==> config.mk <==
export PLATFORM = ihp-sg13g2
export DESIGN_NAME = matrix_addsub_lanes_flat
export DESIGN_NICKNAME = d
export VERILOG_FILES = /design/src/rtl/matrix_addsub_lanes_if.sv /design/src/rtl/matrix_addsub_lanes.sv /design/src/flat_wrapper.sv
export SDC_FILE = /design/constraint.sdc
export NUM_CORES = 2
export LEC_CHECK = 0
export BUFFER_PORTS_ARGS = -buffer_cell sg13g2_buf_2
export CAP_MARGIN = 40
export CORE_AREA = 18 18 515 518
export CTS_BUF_LIST = sg13g2_buf_4 sg13g2_buf_8
export DETAILED_ROUTE_END_ITERATION = 10
export DIE_AREA = 0 0 533 536
export PLACE_DENSITY_LB_ADDON = 0.25
export SKIP_CTS_REPAIR_TIMING = 1
export SYNTH_ARGS = -nofsm -noshare
export SYNTH_HDL_FRONTEND = slang
export SYNTH_SLANG_ARGS = --single-unit
export TNS_END_PERCENT = 5
==> constraint.sdc <==
create_clock -name clk -period 5.95 [get_ports clk]
set_input_delay 0.595 -clock clk [delete_from_list [all_inputs] [get_ports clk]]
set_output_delay 0.595 -clock clk [all_outputs]
set_load 0.1 [all_outputs]
==> src/rtl/matrix_addsub_lanes_if.sv <==
// Operand/result bus and control handshake for the element-wise matrix engine.
// The requester drives the operands and controls; the engine returns status and the result.
interface matrix_addsub_lanes_if #(
    parameter int ROWS       = 4,
    parameter int COLS       = 4,
    parameter int DATA_WIDTH = 32
);
    logic       start;
    logic [1:0] mode;
    logic       abort;
    logic       busy;
    logic       done;
    logic       sat;
    logic [ROWS-1:0][COLS-1:0][DATA_WIDTH-1:0] matrix_a;
    logic [ROWS-1:0][COLS-1:0][DATA_WIDTH-1:0] matrix_b;
    logic [ROWS-1:0][COLS-1:0][DATA_WIDTH-1:0] matrix_c;

    modport master (
        output start, mode, abort, matrix_a, matrix_b,
        input  busy, done, sat, matrix_c
    );

    modport slave (
        input  start, mode, abort, matrix_a, matrix_b,
        output busy, done, sat, matrix_c
    );
endinterface

==> src/rtl/matrix_addsub_lanes.sv <==
// Element-wise saturating matrix add / subtract / accumulate engine.
// Writes LANES row-major elements of matrix_c per cycle.
module matrix_addsub_lanes #(
    parameter int ROWS       = 4,
    parameter int COLS       = 4,
    parameter int LANES      = 1,
    parameter int DATA_WIDTH = 32
) (
    input  logic                  clk,
    input  logic                  rst,
    matrix_addsub_lanes_if.slave  bus
);
    localparam int N     = ROWS * COLS;
    localparam int BEATS = N / LANES;
    localparam int BW    = (BEATS > 1) ? $clog2(BEATS) : 1;
    localparam int DW    = DATA_WIDTH;

    localparam logic [DW-1:0] MAXV = {1'b0, {(DW-1){1'b1}}};
    localparam logic [DW-1:0] MINV = {1'b1, {(DW-1){1'b0}}};

    generate
        if (LANES < 1 || (N % LANES) != 0) begin : g_lanes_chk
            $error("ROWS*COLS must be a multiple of LANES");
        end
    endgenerate

    typedef enum logic [1:0] {
        S_IDLE,
        S_COMPUTE,
        S_DONE
    } state_t;

    state_t            state_q, state_d;
    logic [BW-1:0]     beat_q, beat_d;
    logic [1:0]        mode_q, mode_d;
    logic              sat_q, sat_d;
    logic [N*DW-1:0]   c_q, c_d;
    logic [N*DW-1:0]   a_flat, b_flat;

    logic [LANES-1:0][DW-1:0] lane_res;
    logic [LANES-1:0]         lane_ovf;

    logic [DW-1:0]     a_e, b_e, c_e;
    logic signed [DW:0] sum;
    int                ri;
    int                wi;

    assign a_flat = bus.matrix_a;
    assign b_flat = bus.matrix_b;

    // One adder per lane; widened by a bit so the clamp sees the true result.
    always_comb begin
        lane_res = '0;
        lane_ovf = '0;
        a_e      = '0;
        b_e      = '0;
        c_e      = '0;
        sum      = '0;
        ri       = 0;
        for (int l = 0; l < LANES; l++) begin
            ri  = int'(beat_q) * LANES + l;
            a_e = a_flat[ri*DW +: DW];
            b_e = b_flat[ri*DW +: DW];
            c_e = c_q[ri*DW +: DW];
            unique case (1'b1)
                (mode_q == 2'd2): sum = $signed({c_e[DW-1], c_e})
                                      + $signed({a_e[DW-1], a_e});
                (mode_q == 2'd1): sum = $signed({a_e[DW-1], a_e})
                                      - $signed({b_e[DW-1], b_e});
                default:          sum = $signed({a_e[DW-1], a_e})
                                      + $signed({b_e[DW-1], b_e});
            endcase
            lane_ovf[l] = sum[DW] ^ sum[DW-1];
            if (lane_ovf[l]) begin
                lane_res[l] = sum[DW] ? MINV : MAXV;
            end else begin
                lane_res[l] = sum[DW-1:0];
            end
        end
    end

    always_comb begin
        state_d = state_q;
        beat_d  = beat_q;
        mode_d  = mode_q;
        sat_d   = sat_q;
        c_d     = c_q;
        wi      = 0;
        unique case (state_q)
            S_IDLE: begin
                if (bus.start) begin
                    state_d = S_COMPUTE;
                    mode_d  = bus.mode;
                    sat_d   = 1'b0;
                    beat_d  = '0;
                end
            end
            S_COMPUTE: begin
                if (bus.abort) begin
                    state_d = S_IDLE;
                    beat_d  = '0;
                end else begin
                    for (int l = 0; l < LANES; l++) begin
                        wi = int'(beat_q) * LANES + l;
                        c_d[wi*DW +: DW] = lane_res[l];
                    end
                    sat_d = sat_q | (|lane_ovf);
                    if (beat_q == BW'(BEATS - 1)) begin
                        state_d = S_DONE;
                        beat_d  = '0;
                    end else begin
                        beat_d = beat_q + BW'(1);
                    end
                end
            end
            S_DONE: begin
                state_d = S_IDLE;
            end
            default: begin
                state_d = S_IDLE;
            end
        endcase
    end

    always_ff @(posedge clk) begin
        if (rst) begin
            state_q <= S_IDLE;
            beat_q  <= '0;
            mode_q  <= '0;
            sat_q   <= 1'b0;
            c_q     <= '0;
        end else begin
            state_q <= state_d;
            beat_q  <= beat_d;
            mode_q  <= mode_d;
            sat_q   <= sat_d;
            c_q     <= c_d;
        end
    end

    assign bus.busy     = (state_q == S_COMPUTE);
    assign bus.done     = (state_q == S_DONE);
    assign bus.sat      = sat_q;
    assign bus.matrix_c = c_q;
endmodule

==> src/flat_wrapper.sv <==
// flat-port wrapper written by rule: the top's interface ports become plain ports
module matrix_addsub_lanes_flat 
#(
    parameter int ROWS       = 4,
    parameter int COLS       = 4,
    parameter int LANES      = 1,
    parameter int DATA_WIDTH = 32
)
  (clk, rst, bus_start, bus_mode, bus_abort, bus_matrix_a, bus_matrix_b, bus_busy, bus_done, bus_sat, bus_matrix_c);
  matrix_addsub_lanes_if #(.ROWS(ROWS), .COLS(COLS), .DATA_WIDTH(DATA_WIDTH)) bus_i ();
  input  logic clk;
  input  logic rst;
  input wire logic [$bits(bus_i.start)-1:0] bus_start;
  input wire logic [$bits(bus_i.mode)-1:0] bus_mode;
  input wire logic [$bits(bus_i.abort)-1:0] bus_abort;
  input wire logic [$bits(bus_i.matrix_a)-1:0] bus_matrix_a;
  input wire logic [$bits(bus_i.matrix_b)-1:0] bus_matrix_b;
  output wire logic [$bits(bus_i.busy)-1:0] bus_busy;
  output wire logic [$bits(bus_i.done)-1:0] bus_done;
  output wire logic [$bits(bus_i.sat)-1:0] bus_sat;
  output wire logic [$bits(bus_i.matrix_c)-1:0] bus_matrix_c;
  assign bus_i.start = bus_start;
  assign bus_i.mode = bus_mode;
  assign bus_i.abort = bus_abort;
  assign bus_i.matrix_a = bus_matrix_a;
  assign bus_i.matrix_b = bus_matrix_b;
  assign bus_busy = bus_i.busy;
  assign bus_done = bus_i.done;
  assign bus_sat = bus_i.sat;
  assign bus_matrix_c = bus_i.matrix_c;
  matrix_addsub_lanes #(.ROWS(ROWS), .COLS(COLS), .LANES(LANES), .DATA_WIDTH(DATA_WIDTH)) u_core (.clk(clk), .rst(rst), .bus(bus_i));
endmodule
Word level (Yosys, flattened, before mapping)

Index checks and enable logic that the tools add are counted.

$add $sub $neg: 5
Equal/unequal tests: 8
Shifts and indexed selects: 5
Muxes and demuxes: 15
Bitwise logic cells: 3
Reduce and logical (&&, ||, !) cells: 7

Operators with widths:

| operator                  | count |
|---|---|
| $shiftx 512x10->32        | 3 |
| $bwmux 512                | 1 |
| $shift 32x33->512 const A | 1 |
| $shiftx 32x33->512        | 1 |
| $add 32x32->33            | 2 |
| $pmux 33 s2               | 1 |
| $mux 32                   | 2 |
| $neg 9->33                | 1 |
| $sub 32x32->33            | 1 |
| $mux 4                    | 3 |
| $pmux 4 s2                | 1 |
| $reduce_and 2->1          | 4 |
| $mux 2                    | 3 |
| $add 4x1->4 const B       | 1 |
| $eq 2x1->1 const B        | 2 |
| $eq 2x2->1 const B        | 2 |
| $eq 4x4->1 const B        | 1 |
| $ne 2x2->1 const B        | 2 |
| $pmux 2 s2                | 1 |
| $ne 3x2->1 const B        | 1 |
| $reduce_and 3->1          | 1 |
| $logic_not 2->1           | 1 |
| $mux 1                    | 2 |
| $pmux 1 s2                | 1 |
| other kinds (4)           | 4 |

Register bits after elaboration: 521
Output and inout bits: 515

Depth between registers and ports, before layout

Word-level depth: 7
Gate-level depth with buffers: 33
Mapped depth without buffers: 18

Least setup slack after synthesis

No wires, ideal clock.

Path type: input port to flip-flop
Start: input port bus_matrix_b[224]
End: register u_core.c_q[10] (netlist: u_core.bus.matrix_c[10])
Setup time: 126 ps
Data arrival time: 3781 ps
Path slack: 2043 ps
Stages on the path: 29
Buffers on the path: 11
Path through: mux4_1 -> mux2_1 -> buf_2 -> or2_1 -> buf_2 -> or3_1 -> buf_4 -> a221oi_1 -> buf_2 -> and3_2 -> buf_2 -> buf_4 -> mux2_1 -> a221oi_1 -> buf_1 -> xnor2_1 -> nand3b_1 -> or4_1 -> a21oi_2 -> a21oi_2 -> a21o_2 -> and4_2 -> nor3_2 -> buf_8 -> buf_16 -> nand2_2 -> buf_16 -> buf_16 -> o21ai_1

Longest elaborated chain between the ends: 7
Elaborated cells on any way between the ends: 9
Classes of those cells: 2 x add/sub; 2 x shift; 4 x mux; 1 x bitwise

RTL lines:

| item                                                    | line                                                 | text |
|---|---|---|
| start, declared                                         | flat_wrapper.sv:17                                   | `input wire logic [$bits(bus_i.matrix_b)-1:0] bus_matrix_b;` |
| $shiftx 512x10->32 (*)                                  | matrix_addsub_lanes.sv:63                            | `b_e = b_flat[ri*DW +: DW];` |
| $add 32x32->33 / $sub 32x32->33 (equally long branches) | matrix_addsub_lanes.sv:71, matrix_addsub_lanes.sv:69 |  |
| $pmux 33 s2 (*)                                         | matrix_addsub_lanes.sv:65                            | `unique case (1'b1)` |
| $mux 32 / $xor 1x1->1 (equally long branches)           | matrix_addsub_lanes.sv:75, matrix_addsub_lanes.sv:73 |  |
| $mux 32 (*)                                             | matrix_addsub_lanes.sv:74                            | `if (lane_ovf[l]) begin` |
| $shiftx 32x33->512 (*)                                  | matrix_addsub_lanes.sv:105                           | `c_d[wi*DW +: DW] = lane_res[l];` |
| $bwmux 512 (*)                                          | matrix_addsub_lanes.sv:105                           |  |
| end signal, assigned                                    | matrix_addsub_lanes.sv:131                           | `c_q <= '0;` |
| end signal, assigned                                    | matrix_addsub_lanes.sv:137                           | `c_q <= c_d;` |
| end, declared                                           | matrix_addsub_lanes.sv:37                            | `logic [N*DW-1:0] c_q, c_d;` |

Every way passes the cells marked *; elsewhere a longest branch is shown, timed or not.
A chain may end at the register's enable or synchronous reset.

Worst setup path in the final report

Start: register u_core.beat_q[2]
End: register u_core.c_q[152] (netlist: u_core.bus.matrix_c[152])

Longest elaborated chain between the ends: 7
Elaborated cells on any way between the ends: 14
Classes of those cells: 4 x add/sub; 5 x shift; 4 x mux; 1 x bitwise

RTL lines:

| item                                          | line                                                                            | text |
|---|---|---|
| start, declared                               | matrix_addsub_lanes.sv:34                                                       | `logic [BW-1:0] beat_q, beat_d;` |
| start signal, assigned                        | matrix_addsub_lanes.sv:134                                                      | `beat_q <= beat_d;` |
| $shiftx 512x10->32 (on tied branches)         | matrix_addsub_lanes.sv:62, matrix_addsub_lanes.sv:63, matrix_addsub_lanes.sv:64 |  |
| $add 32x32->33, or another cell as far along  | matrix_addsub_lanes.sv:71                                                       | `+ $signed({b_e[DW-1], b_e});` |
| $pmux 33 s2                                   | matrix_addsub_lanes.sv:65                                                       |  |
| $mux 32 / $xor 1x1->1 (equally long branches) | matrix_addsub_lanes.sv:75, matrix_addsub_lanes.sv:73                            |  |
| $mux 32                                       | matrix_addsub_lanes.sv:74                                                       |  |
| $shiftx 32x33->512                            | matrix_addsub_lanes.sv:105                                                      |  |
| $bwmux 512 (*)                                | matrix_addsub_lanes.sv:105                                                      |  |

Marks and branches as above.

==> key figures <==
Run status
  • Status: complete, but fails checks
  • Violated checks: fanout limit

Timing
  • Final Cycle Share: ~93%
  • Tmin final: approximately 5.5 ns
  • Final worst slack: roughly 0.42 ns
  • Max-slew violations: 0
  • Max-slew headroom: between 40% and 50%
  • Setup TNS: 0 ns
  • Endpoints failing setup: 0
  • Fin. Hold Viols: 0
  • Slew @ Worst Pin: approximately 1.3 ns
  • RSZ-0062 raised after global routing: false
  • Clock Skew: approximately 0.04 ns
  • Max-fanout violation count: 1
  • Hold slack final: ~0.31 ns
  • Maximum clock rate: 181 MHz

Critical path
  • CP max stage delay: between 0.4 and 0.5 ns
  • Worst path required time: between 6 and 7 ns
  • Crit path kind: flop to flop
  • Setup crit start: u_core.beat_q[2]$_SDFFE_PP0P_
  • Worst EP arrival: approximately 5.8 ns
  • Startpoint types: flop
  • CP top delay family: buffers and inverters
  • Crit path max-delay cell type: a221oi_1
  • Crit end category: flop
  • Most frequent CP cell: buf_1
  • Worst path bufs/invs: 9
  • Crit-path max FO: 8
  • Worst r2r src: u_core.beat_q[2]$_SDFFE_PP0P_

Final layout
  • Reg area: ~26000 µm²
  • Layout cell share with drive strength beyond 1: 31.5%
  • Non-Filler Instances: 5676
  • Multi-input gate area: around 37000 µm²
  • Area grow syn2layout: 22.9%
  • Fill cells: around 16000
  • Nets@finish: around 6700

Power
  • Switching share of power: about a quarter
  • Final total power: ~9 mW
  • Switching Power: about 2.3 mW
  • Max IR drop VDD: just under 4000 µV
  • Leakage power of the design: roughly 11000 nW
  • Flop pwr share: between 50% and 60%
  • Pint: approximately 6.7 mW
  • Logic pwr share: 21.4%
  • Clk pwr share: about a quarter
  • Power density over cell area: 104 nW/µm²

Route
  • Post-DR vias/cell: between 6 and 7
  • DRT Pass-1 Iters: 5
  • Metal3 wire length: around 180000 µm
  • Top Layer Used: Metal5
  • Wl on Metal2: roughly 130000 µm
  • Metal4 WL: between 7000 and 8000 µm
  • Via count: 36600
  • WL per Instance: 56.8 µm
  • Routed Antenna Nets: 0
  • # DRC: 0
  • Aggregate routed wire length: between 300000 and 400000 µm
  • Starting DRT DRC Count: approximately 2700

Place
  • Dpl hpwl: between 200000 and 300000 µm
  • GPL Wtd Cong: 0.647
  • Inst Count DP: around 5600
  • Place WS: around 0.46 ns
  • Port buffer count: 1544

Floorplan
  • I/O pins: between 1500 and 2000
  • Well Taps: 0
  • Core box area: roughly 250000 µm²
  • Die W: 533 µm
  • Row count: 132
  • Total die area: 286000 µm²
  • Initial core utilization: between 20 and 30%
  • Die height: between 500 and 600 µm

Global route
  • Grt ovf: 0
  • Initial antenna violation count: 65
  • Largest net degree at the start of global routing: 17
  • Tot GR Track Use: roughly 14%
  • Vias in the first global route: about 38000
  • Global-route wire length before repair: between 400000 and 500000 µm

Logic synthesis
  • Synthesis Warnings: 1
  • Main synth FF type: dfrbpq_1
  • Top cells by area, synth: dfrbpq_1 36%, mux4_1 24%, o21ai_1 5.8%
  • Post-synth top area share: a little over a third
  • Post-synthesis cell count: 3534
  • Synth top cells by count: 521 x dfrbpq_1, 450 x o21ai_1, 436 x mux4_1
  • Yosys cell types: 44
  • Most common cell in the netlist: dfrbpq_1
  • FF+latch count, synth: 521
  • Seq/Total Area, Yosys: a little over a third
  • Post-Synthesis Cell Area: between 70000 and 80000 µm²
  • Syn Area/Cell: slightly below 20 µm²
  • Synth area leader: dfrbpq_1

Clock tree
  • Clk buf depth: 3
  • CTS H-tree depth: 4
  • Root Driver: buf_8
  • CTS Buf Count: 84
  • Clock-pin slew on the worst setup and hold paths: 0.05 ns
  • Clock latency on the worst-skew pair: 0.43 ns
  • CTS tree: done
  • CTS Sinks: about 520

Job
  • Total of max-cap violations: 0

Hold path
  • Worst Hold Launch: u_core.bus.matrix_c[454]$_SDFFE_PP0P_
  • Worst min path class: flop to flop
-- power by group through the flow --
stage | logic, mW | clock network [mW] | registers [mW]
final | 1.91 | 2.26 | 4.78
after CTS | 1.91 | 2.24 | 4.77
after global placement | 1.89 | 0 | 4.83
after global routing | 2.06 | 2.38 | 4.77
after floorplan | 1.36 | 0 | 4.87
after detailed placement | 1.90 | 0 | 4.83
-- kinds of logic (layout without fill, tap and decap cells) --
family,Yosys count,count (layout),share of synthesized area [%]
AO/OA/AOI/OAI,880,880,12.8
AND/OR/NAND/NOR,1055,1055,13.1
buffers and inverters,519,2138,11.1
flip-flops,521,521,36.4
other,1,524,0.0104
multiplexers,498,498,25.3
XOR/XNOR,60,60,1.24
-- state kept, by name, indices dropped and copies added (netlist names) --
signal	cells
u_core.bus.matrix_c	512
u_core.beat_q	4
u_core.mode_q	2
u_core.state_q	2
u_core.bus.sat	1
-- metrics by stage --
stage	util (%)	instance area, µm²
floorplan	-	73800
global placement	33.8	83800
detailed placement	33.8	83800
CTS	34.8	86100
global route	34.8	86100
finish	34.8	86100
-- placed cells by master, fill, tap and decap left out, types with 3 or more instances in the layout --
cell	instances
dfrbpq_1	521
or3_1	13
nor2b_1	18
o21ai_1	450
and3_2	5
inv_1	45
nor4_2	9
nor2_2	22
buf_2	1577
nor3_2	8
or4_1	9
nand2_2	25
and4_1	18
a22oi_1	59
a21o_2	3
nand4_1	25
tiehi	521
mux4_1	436
and2_1	165
mux2_1	61
buf_1	395
a21o_1	156
nand2_1	424
and3_1	9
a221oi_1	40
xnor2_1	42
nor4_1	12
nand3_1	32
or2_1	29
buf_4	13
buf_8	103
nand2b_1	33
nand3b_1	10
xor2_1	18
a21oi_2	14
a21oi_1	158
antennanp	3
nor3_1	43
nor2_1	144
-- layer usage --
layer   track usage [%]  up-vias
Metal5            0.238        -
Metal4            0.232      168
Metal3             28.5     1050
Metal2             26.3    17800
Metal1                -    17600
-- final cells by class --
type                       instances  share of cell area, %
timing repair buffer            1989                   20.3
tie                              521                   4.39
inverter                          46                  0.312
multi-input combinational       2493                   42.6
clock inverter                     4                 0.0358
clock buffer                      99                   2.71
sequential                       521                   29.6
antenna                            3                 0.0190
-- worst reg2reg max path: cells and delay by family (launching register included) --
family          cells  stage delay, ns
buf+inv             9            2.08
compound gates      8            1.67
simple gates        8            1.12
flops               1            0.27
mux                 1            0.23
-- worst paths after layout --
kind | endpoint | depth (start not counted) | slack, ns
max | u_core.bus.matrix_c[152]$_SDFFE_PP0P_ | 26 | 0.42
max reg2reg | u_core.bus.matrix_c[152]$_SDFFE_PP0P_ | 26 | 0.42
min reg2reg | u_core.bus.matrix_c[454]$_SDFFE_PP0P_ | 2 | 0.31
min | u_core.bus.matrix_c[454]$_SDFFE_PP0P_ | 2 | 0.31
(Power assumes the default switching activity.)
